[config.mk]
export PLATFORM = asap7
export DESIGN_NAME = pipeline_result_queue
export DESIGN_NICKNAME = d
export VERILOG_FILES = /design/src/rtl/pipeline_result_queue.sv
export SDC_FILE = /design/constraint.sdc
export NUM_CORES = 1
export LEC_CHECK = 0
export ABC_AREA = 1
export BUFFER_PORTS_ARGS = -buffer_cell BUFx2_ASAP7_75t_R
export CAP_MARGIN = 20
export CORE_ASPECT_RATIO = 1.1
export CORE_UTILIZATION = 61
export CORNER = BC
export CTS_BUF_LIST = BUFx2_ASAP7_75t_R
export DETAILED_ROUTE_END_ITERATION = 10
export GPL_TIMING_DRIVEN = 0
export PLACE_DENSITY = 0.92
export SLEW_MARGIN = 20
export SYNTH_ARGS = -nofsm -noshare
export SYNTH_HDL_FRONTEND = slang
export SYNTH_SLANG_ARGS = --single-unit
[constraint.sdc]
# times in ps, capacitances in fF
create_clock -name clk -period 230 [get_ports clk]
set_input_delay 23 -clock clk [delete_from_list [all_inputs] [get_ports clk]]
set_output_delay 23 -clock clk [all_outputs]
set_load 5 [all_outputs]
[src/rtl/pipeline_result_queue.sv]
// In-order result queue behind the address pipeline with per-id selective flush.
// Killed entries retire silently at the head and pulse out_drop.
`ifndef ADDRESS_WIDTH
`define ADDRESS_WIDTH 16
`endif
`ifndef ID_WIDTH
`define ID_WIDTH 4
`endif

module pipeline_result_queue #(
    parameter int unsigned DEPTH  = 4,
    parameter int unsigned ADDR_W = `ADDRESS_WIDTH,
    parameter int unsigned ID_W   = `ID_WIDTH
) (
    input  logic                     clk,
    input  logic                     reset,
    input  logic [ADDR_W-1:0]        in_address,
    input  logic [ID_W-1:0]          in_id,
    input  logic                     in_valid,
    output logic                     out_stall,
    input  logic                     in_flush,
    input  logic [ID_W-1:0]          in_flush_id,
    output logic [ADDR_W-1:0]        out_address,
    output logic [ID_W-1:0]          out_id,
    output logic                     out_valid,
    input  logic                     in_ready,
    output logic                     out_drop,
    output logic [$clog2(DEPTH):0]   out_count
);

    localparam int unsigned PTR_W = $clog2(DEPTH);
    localparam int unsigned CNT_W = PTR_W + 1;

    logic [ADDR_W-1:0] addr_q [DEPTH];
    logic [ID_W-1:0]   id_q   [DEPTH];
    logic [DEPTH-1:0]  live_q;
    logic [PTR_W-1:0]  wr_ptr_q, wr_ptr_d;
    logic [PTR_W-1:0]  rd_ptr_q, rd_ptr_d;
    logic [CNT_W-1:0]  count_q, count_d;

    logic              occupied_c;
    logic              head_live_c;
    logic              push_c;
    logic              pop_c;
    logic              push_live_c;
    logic [DEPTH-1:0]  kill_c;

    // Output view of the head entry, derived only from registered state.
    always_comb begin
        occupied_c  = (count_q != '0);
        head_live_c = live_q[rd_ptr_q];
        out_stall   = (count_q == CNT_W'(DEPTH));
        out_valid   = occupied_c && head_live_c;
        out_drop    = occupied_c && !head_live_c;
        out_address = addr_q[rd_ptr_q];
        out_id      = id_q[rd_ptr_q];
        out_count   = count_q;
    end

    always_comb begin
        push_c      = in_valid && !out_stall;
        pop_c       = (out_valid && in_ready) || out_drop;
        push_live_c = !(in_flush && (in_id == in_flush_id));
        wr_ptr_d    = wr_ptr_q + PTR_W'(push_c);
        rd_ptr_d    = rd_ptr_q + PTR_W'(pop_c);
        count_d     = count_q;
        if (push_c && !pop_c) begin
            count_d = count_q + CNT_W'(1);
        end else if (pop_c && !push_c) begin
            count_d = count_q - CNT_W'(1);
        end
    end

    // Slot i is occupied when its distance from the head is below count.
    always_comb begin
        kill_c = '0;
        for (int i = 0; i < DEPTH; i++) begin
            logic [PTR_W-1:0] off;
            off = PTR_W'(i) - rd_ptr_q;
            kill_c[i] = in_flush && (CNT_W'(off) < count_q) && (id_q[i] == in_flush_id);
        end
    end

    always_ff @(posedge clk) begin
        if (reset) begin
            wr_ptr_q <= '0;
            rd_ptr_q <= '0;
            count_q  <= '0;
            live_q   <= '0;
            for (int i = 0; i < DEPTH; i++) begin
                addr_q[i] <= '0;
                id_q[i]   <= '0;
            end
        end else begin
            wr_ptr_q <= wr_ptr_d;
            rd_ptr_q <= rd_ptr_d;
            count_q  <= count_d;
            for (int i = 0; i < DEPTH; i++) begin
                if (kill_c[i]) begin
                    live_q[i] <= 1'b0;
                end
            end
            // The push slot is never occupied, so it cannot collide with a kill.
            if (push_c) begin
                addr_q[wr_ptr_q] <= in_address;
                id_q[wr_ptr_q]   <= in_id;
                live_q[wr_ptr_q] <= push_live_c;
            end
        end
    end

endmodule

==> results of run 1 <==
==> area by class of cell <==
cell class | count | area [µm²]
repair buffers | 72 | 6.109
multi-input cells | 332 | 33.61
clock buffers | 10 | 0.7290
plain buffers | 47 | 4.811
clock inverters | 6 | 0.4228
flip-flops and latches | 91 | 26.55
inverters | 81 | 3.747
well taps | 80 | 2.333
fillers | 498 | 29.58
==> worst max-delay path by stage <==
| stage | slack (ps) | depth (start not counted) | startpoint | end |
|---|---|---|---|---|
| 6_report | 3 | 7 | rd_ptr_q[0] | out_address[7] |
| 4_1_cts | -0.8 | 6 | rd_ptr_q[0] | out_address[11] |
| 3_3_place_gp | 20 | 10 | out_count[1] | addr_q[3][12] |
| 2_1_floorplan | 37 | 10 | out_count[1] | addr_q[3][1] |
| 5_1_grt | -3 | 7 | rd_ptr_q[0] | out_id[3] |
| 3_5_place_dp | 18 | 10 | out_count[1] | addr_q[3][11] |
==> synthesized netlist by cell type, types with 7 or more instances <==
| library cell | count |
|---|---|
| NOR2x1 | 35 |
| OAI21x1 | 12 |
| XNOR2x2 | 9 |
| AO21x1 | 97 |
| AND2x2 | 7 |
| AOI21x1 | 10 |
| DFFHQNx1 | 91 |
| AO32x1 | 61 |
| XOR2x2 | 8 |
| INVx1 | 77 |
| AO21x2 | 8 |
| NAND2x1 | 36 |
| BUFx2 | 39 |
| AND3x1 | 23 |
| OA21x2 | 10 |
==> flip-flops by register name, summed over array words and instances, names as in the netlist <==
| name | count |
|---|---|
| live_q | 4 |
| addr_q | 64 |
| id_q | 16 |
| rd_ptr_q | 2 |
| wr_ptr_q | 2 |
| out_count | 3 |
==> worst reg2reg max path: stages (launching register included) <==
cell      delay, ps
DFFHQNx1         44
BUFx6f           17
NAND2x2          10
OAI21x1          30
NOR2x2           23
AND2x4           23
NOR2x2           10
INVx3            10
BUFx6f           19
NOR2x1           11
AO21x1           13
==> power by group through the flow <==
stage | clock network [mW] | registers [mW] | logic (mW)
after floorplan | 0 | 0.754 | 1.05
final | 0.283 | 0.735 | 1.55
after global placement | 0 | 0.757 | 1.28
after CTS | 0.277 | 0.736 | 1.37
after detailed placement | 0 | 0.759 | 1.30
after global routing | 0.295 | 0.739 | 1.59
==> logic make-up after synthesis <==
| family | after synthesis | share of synthesized area [%] |
|---|---|---|
| AOI/OAI and AO/OA | 202 | 30.40 |
| xor gates and xnor gates | 17 | 4.041 |
| buffers and inverters | 128 | 10.87 |
| DFF | 91 | 39.33 |
| and+or+nand+nor | 113 | 15.36 |
==> per-stage QoR <==
stage / TNS (ps) / std cells / setup slack, ps / util [%]
global route: -20.33 / 719 / -2.546 / 72.58
detailed placement: 0 / 680 / 17.72 / 68.01
floorplan: 0 / 551 / 37.36 / -
finish: 0 / 719 / 3.403 / 72.58
CTS: -1.333 / 703 / -0.7638 / 70.15
global placement: 0 / 680 / 20.45 / 68.01
==> metal layers <==
metal	GRT usage, %	up-vias	part of all wire (%)
M6	0	0	0.063
M7	0	-	0
M5	3.270	2	2.8
M3	26.68	444	53
M2	24.30	2840	31
M1	-	2054	-
M4	2.741	57	13
==> timing repair <==
action	in CTS	in global routing
hold buffers	3	6
setup buffers	4	6
hold endpoints to repair	4	6
pin swaps	0	9
gates cloned	0	4
gates resized for setup	32	39
setup endpoints to repair	20	22
==> flow_summary.ini, run 1 <==
[final_layout]
design_area_um2 = 78.31
area_delta_synth_final_pct = 16.05
final_common_cell = AO21x1
mostFrequentLayoutCells = AO21x1, DFFHQNx1, INVx1
drive_gt1_share_pct = 29.89
fin_nets = 663
diodes = 0

[power_and_ir_drop]
seq_power_share_pct = 28.7
power_mw = 2.564
power_frac_comb_pct = 60.3
power.internal_mw = 1.468
peakVddDrop_mv = 15.56
powerDensity_mw_per_mm2 = 32750
clkPwrFrac_pct = 11.0
switching_share_pct = 42.74
p_leak_nw = 49.43
p_sw_mw = 1.096

[synthesis]
synth_largest_area_cell = DFFHQNx1
synthTopCellsByArea = DFFHQNx1, AO21x1, AO32x1
synth_area_um2 = 67.48
yosysWarnings = 1
syn-num-nets = 580
synth_seq_cells = 91
ys_seq_area_share_pct = 39.33
synth_cell_types = 29
synth-main-ff-cell = DFFHQNx1
synthCells = 551
synth_top_area_share_pct = 39.33
async_flop_share_pct = 0
synth_area_per_cell_um2 = 0.1225

[drt]
drc = 0
wire_per_inst_um = 2.206
wl_m3_um = 839
wl_m2_um = 490
first_iter_violations = 122
wl_m4_um = 209
detail-route-antenna-nets = 0
via_per_inst = 7.506
dr.pass1.iters = 5
num_vias = 5397
routed_wl_um = 1586

[global_route]
grt_max_degree = 15
grt.total_usage_pct = 11.80
grt_pass1_vias = 5045
grt_pass1_wl_um = 2355
overflow = 0

[hold_path]
hold_path_end = addr_q[3][6]
hold_depth = 3
min_from = in_address[6]
worstHoldPathType = in -> reg

[sta]
fin_crit_ps = 226.6
finalCritPeriodShare_pct = 98.52
slew_headroom_pct = 81.69
holdWs_ps = 1.861
clock.fmax_ghz = 4.413
fin_skew_ps = 4.830
worst_pin_slew_ps = 58.59
setup_viol = 0
finalHoldViolCount = 0
final_max_slew_viol_count = 0
rsz0062_at_grt = yes

[die]
die_w_um = 12.03
die_area_um2 = 156.7
rows = 40
ios = 55
die_h_um = 13.03
fp.coreArea_um2 = 107.9
initial_core_util_pct = 62.54

[job]
cap_violations = 0

[outcome]
status = finished clean

[clock_network]
cts_tree = built
htree_num_levels = 3
clkLatencyLatePin_ps = 50
clkSinkCount = 91
numCtsBuffers = 9
clk_pin_slew_ps = 34
clk_path_buf_depth = 2
root_buffer = BUFx2

[worst_setup_path]
cp_slowest_cell = DFFHQNx2
critPathLaunchType = flip-flop
worst_ep_required_time_ps = 207
rrSetupSlack_ps = 10
timing.rr.start = out_count[1]
arrival_ps = 204
critPathBufInv = 4
max_stage_delay_ps = 49
worstPathCellList = BUFx6f > INVx5 > BUFx6f > AO21x1 > AO21x1 > NAND2x1 > BUFx3
end_kind = primary output
cp_max_fo = 10
r2r-end = addr_q[3][9]
reg2regPathDepth = 10
worstSetupPathType = reg -> out
crit_family = buffers and inverters

[placed_design]
port_buffers = 49
dpl-instance-area_um2 = 73.38
gp_congestion = 0.5681
hpwlAfterDp_um = 1058
Note: power is estimated with default switching activity, not from simulation.
==> run 2: changes to the inputs <==
Settings changed: CELL_PAD_IN_SITES_DETAIL_PLACEMENT set to 1, CELL_PAD_IN_SITES_GLOBAL_PLACEMENT set to 2, CORE_UTILIZATION 61 to 39, PLACE_DENSITY 0.92 to not set, PLACE_DENSITY_LB_ADDON set to 0.1.
==> flow_summary.ini, run 2 (synthesis results as in run 1) <==
[sta]
finalHoldViolCount = 0
clock.fmax_ghz = 4.344
rsz0062_at_grt = yes
slew_headroom_pct = 82.15
fin_skew_ps = 4.506
fin_crit_ps = 230.2
final_max_slew_viol_count = 0
finalCritPeriodShare_pct = 100.1
worst_slack_ps = -0.2238
setup_viol = 1
worst_pin_slew_ps = 57.11

[final_layout]
design_area_um2 = 79.36
final_cells = 749
layout.filler_cells = 1179
mostFrequentLayoutCells = AO21x1, DFFHQNx1, BUFx2
fin_nets = 674
area_delta_synth_final_pct = 17.61
diodes = 0
largest_reg_flops = 64
regMostFlops = addr_q
final_common_cell = AO21x1
biggestRegsByFlops = addr_q (64), id_q (16), live_q (4)
drive_gt1_share_pct = 30.97
post-route-util_pct = 47.13

[drt]
num_vias = 5354
via_per_inst = 7.148
routed_wl_um = 1829
drc = 0
dr.pass1.iters = 3
wire_per_inst_um = 2.442
detail-route-antenna-nets = 0
first_iter_violations = 94

[clock_network]
clk_pin_slew_ps = 34
numCtsBuffers = 9
cts_tree = built
clkSinkCount = 91
clk_path_buf_depth = 2
clkLatencyLatePin_ps = 51
root_buffer = BUFx2
htree_num_levels = 3

[die]
initial_core_util_pct = 40.07
die_h_um = 15.80
die_w_um = 14.54
ios = 55
rows = 50
fp.coreArea_um2 = 168.4
die_area_um2 = 229.7

[global_route]
grt_max_degree = 15
grt.total_usage_pct = 9.507
grt_pass1_vias = 5040
overflow = 0
grt_pass1_wl_um = 2664

[placed_design]
gp_congestion = 0.5479
port_buffers = 49
place_inst = 700
hpwlAfterDp_um = 1251
dpl-instance-area_um2 = 73.96

[outcome]
violations = setup timing
status = complete, but fails checks

[worst_setup_path]
critPathLaunchType = flip-flop
end_kind = primary output
worst_ep_required_time_ps = 207
cp_max_fo = 10
worstSetupPathType = reg -> out
arrival_ps = 207

[power_and_ir_drop]
peakVddDrop_mv = 5.293
p_leak_nw = 49.47
powerDensity_mw_per_mm2 = 32140

[hold_path]
worstHoldPathType = in -> reg

[job]
cap_violations = 0
## run 2: cell count changes in the layout (fill, tap and decap cells not counted)
| cell | previous run | this run |
|---|---|---|
| BUFx12f | 4 | 2 |
| BUFx2 | 75 | 88 |
| BUFx3 | 36 | 33 |
| BUFx4f | 2 | 1 |
| BUFx6f | 12 | 15 |
| INVx3 | 3 | 2 |
| INVx4 | 0 | 2 |
| INVx5 | 2 | 0 |
| INVx6 | 0 | 2 |
| INVx8 | 1 | 0 |
## run 2: power breakdown
part,total (mW),switching [mW],internal (mW)
registers,0.736,0.0436,0.692
clock network,0.281,0.215,0.0660
logic,1.53,0.841,0.693
total,2.55,1.10,1.45
## run 2: final timing paths
| check | start | end | slack [ps] | cells past startpoint |
|---|---|---|---|---|
| worst max-delay path | rd_ptr_q[0] | out_address[9] | -0.2 | 7 |
| worst max register to register | out_count[1] | addr_q[3][13] | 12 | 10 |
| worst min-delay path | in_id[2] | id_q[3][2] | 2 | 3 |
| worst min register to register | addr_q[1][12] | addr_q[1][12] | 45 | 2 |
## run 2: critical path: stages (launching register included)
cell      delay (ps)
DFFHQNx2          51
BUFx6f            17
INVx6              7
BUFx6f            16
AO21x1            17
AO21x1            18
NAND2x1            9
BUFx3             17
## run 2: stage by stage
stage	TNS [ps]	power, mW	worst slack (ps)	hold slack, ps
floorplan	0	1.804	37.36	37.41
global placement	0	2.071	16.96	43.41
detailed placement	0	2.080	15.68	43.73
CTS	-47.06	2.456	-4.876	0.09404
global route	-155.6	2.629	-9.103	0.01167
finish	-0.2238	2.551	-0.2238	1.809
## run 2: layer usage
metal	vias to the layer above	wire (µm)	GRT usage (%)
M1	2075	-	-
M2	2996	751	22.26
M3	243	913	19.77
M4	40	128	1.604
M5	0	35	2.314
M6	0	0	0
M7	-	0	0
## run 2: cell type report
class                      count  area (µm²)  area share [%]
tap                          100       2.916           3.674
inverter                      81       3.732           4.703
timing repair buffer          83       6.926           8.727
multi-input combinational    332       33.61           42.35
clock inverter                 6      0.4228          0.5328
buffer                        47       4.549           5.732
clock buffer                   9      0.6561          0.8268
sequential                    91       26.55           33.46
## run 2: timing repair
action | in CTS | in global routing
setup buffers | 5 | 4
endpoints found under the hold margin | 15 | 7
pin swaps | 0 | 4
resized for setup | 46 | 22
hold buffers | 14 | 7
setup endpoints to repair | 21 | 22
gates cloned | 0 | 4
==> run 3: changes to the inputs <==
Settings changed: BUFFER_PORTS_ARGS -buffer_cell BUFx2_ASAP7_75t_R to not set, CORE_UTILIZATION 39 to 42, DONT_BUFFER_PORTS set to 1.
==> flow_summary.ini, run 3 (synthesis results as in run 1) <==
[power_and_ir_drop]
clkPwrFrac_pct = 12.6
p_sw_mw = 1.114
p_leak_nw = 49.21
switching_share_pct = 45.57
seq_power_share_pct = 30.2
powerDensity_mw_per_mm2 = 30910
power_frac_comb_pct = 57.1
peakVddDrop_mv = 6.322
power.internal_mw = 1.330

[drt]
num_vias = 5332
first_iter_violations = 105
via_per_inst = 7.274
drc = 0
detail-route-antenna-nets = 0
routed_wl_um = 1817
wl_m3_um = 930
dr.pass1.iters = 3
wl_m2_um = 712
wl_m4_um = 136
wire_per_inst_um = 2.479

[placed_design]
gp_congestion = 0.5762
place_inst = 647
hpwlAfterDp_um = 1229
port_buffers = 0

[die]
initial_core_util_pct = 43.24
ios = 55
fp.coreArea_um2 = 156.1
die_h_um = 15.29
rows = 48
die_w_um = 14.09
die_area_um2 = 215.4

[worst_setup_path]
crit_family = buffers and inverters
rrSetupSlack_ps = 11
critPathLaunchType = flip-flop
cp_max_fo = 10
end_kind = primary output
critPathBufInv = 3
cp_slowest_cell = DFFHQNx1
arrival_ps = 202
worstPathCellList = BUFx6f > INVx4 > BUFx6f > AO21x1 > AO21x1 > NAND2x2
max_stage_delay_ps = 44
worstSetupPathType = reg -> out
worst_ep_required_time_ps = 207

[sta]
finalCritPeriodShare_pct = 97.96
fin_crit_ps = 225.3
fin_skew_ps = 5.126
rsz0062_at_grt = yes
finalHoldViolCount = 0
clock.fmax_ghz = 4.438
setup_viol = 0
worst_pin_slew_ps = 66.04
slew_headroom_pct = 79.36
final_max_slew_viol_count = 0

[clock_network]
clk_pin_slew_ps = 37
clkLatencyLatePin_ps = 52
numCtsBuffers = 9
root_buffer = BUFx2
clk_path_buf_depth = 2
cts_tree = built
clkSinkCount = 91
htree_num_levels = 3

[final_layout]
multiInputGateArea_um2 = 34.74
regMostFlops = addr_q
final_cells = 733
layout.filler_cells = 1101
post-route-util_pct = 50.66
largest_reg_flops = 64
biggestRegsByFlops = addr_q (64), id_q (16), live_q (4)
regArea_um2 = 26.55
fin_nets = 661
diodes = 0
mostFrequentLayoutCells = BUFx2, AO21x1, DFFHQNx1
drive_gt1_share_pct = 33.28
area_delta_synth_final_pct = 17.18

[global_route]
overflow = 0
grt_pass1_vias = 4972
grt.total_usage_pct = 10.38
grt_pass1_wl_um = 2681
grt_max_degree = 17

[outcome]
status = finished clean

[job]
cap_violations = 0

[hold_path]
worstHoldPathType = in -> reg
[run 3: changes by cell type in the layout (fill, tap and decap cells not counted), sizes merged]
cell     previous run  this run
CKINVDC             0         1
BUF               139       126
[run 3: metal layers]
layer	up-vias	track usage, %	share of wire [%]
M4	38	2.402	7.5
M1	2050	-	-
M3	263	22.13	51
M5	2	2.643	2.0
M6	0	0	0
M7	-	0	0
M2	2979	22.98	39
[run 3: per-stage QoR]
stage	setup TNS, ps	setup slack, ps	power [mW]	cell area (µm²)	hold slack [ps]
after floorplan	0	37.36	1.804	67.48	37.41
after global placement	0	18.87	1.949	70.28	40.80
after global routing	-42.75	-3.757	2.526	79.07	0.1828
after CTS	-17.35	-1.962	2.381	76.94	0.03195
final	0	4.686	2.444	79.07	2.375
after detailed placement	0	16.53	1.958	70.28	40.64
[run 3: what timing repair did]
| item | CTS | global route |
|---|---|---|
| setup endpoints to repair | 20 | 38 |
| pin swaps | 1 | 15 |
| gates cloned | 0 | 1 |
| hold buffers | 47 | 11 |
| hold endpoints to repair | 88 | 19 |
| setup buffers | 3 | 8 |
| gates resized for setup | 36 | 21 |
[run 3: power by group through the flow]
stage / clock [mW] / sequential (mW) / combinational, mW
floorplan: 0 / 0.754 / 1.05
global placement: 0 / 0.758 / 1.19
detailed placement: 0 / 0.759 / 1.20
CTS: 0.311 / 0.737 / 1.33
global route: 0.331 / 0.742 / 1.45
finish: 0.309 / 0.739 / 1.40
[run 3: layout make-up]
type                       instances  area share (%)
timing repair buffer              70           6.749
sequential                        91           33.58
inverter                          81           4.684
clock buffer                       9          0.8298
buffer                            47           5.624
multi-input combinational        332           43.94
clock inverter                     7           1.051
tap                               96           3.540
[run 3: worst paths after layout]
kind            startpoint        endpoint  cells after the start
min          in_address[6]    addr_q[1][6]                      3
max            rd_ptr_q[1]  out_address[4]                      6
min reg2reg  addr_q[1][13]   addr_q[1][13]                      2
max reg2reg   out_count[1]   addr_q[3][13]                     10
[run 3: tightest hold or removal path, delay by kind of cell]
family                 cells  cell delay (ps)
buffers and inverters      1               11
AOI/OAI and AO/OA          1               20
and+or+nand+nor            1               16
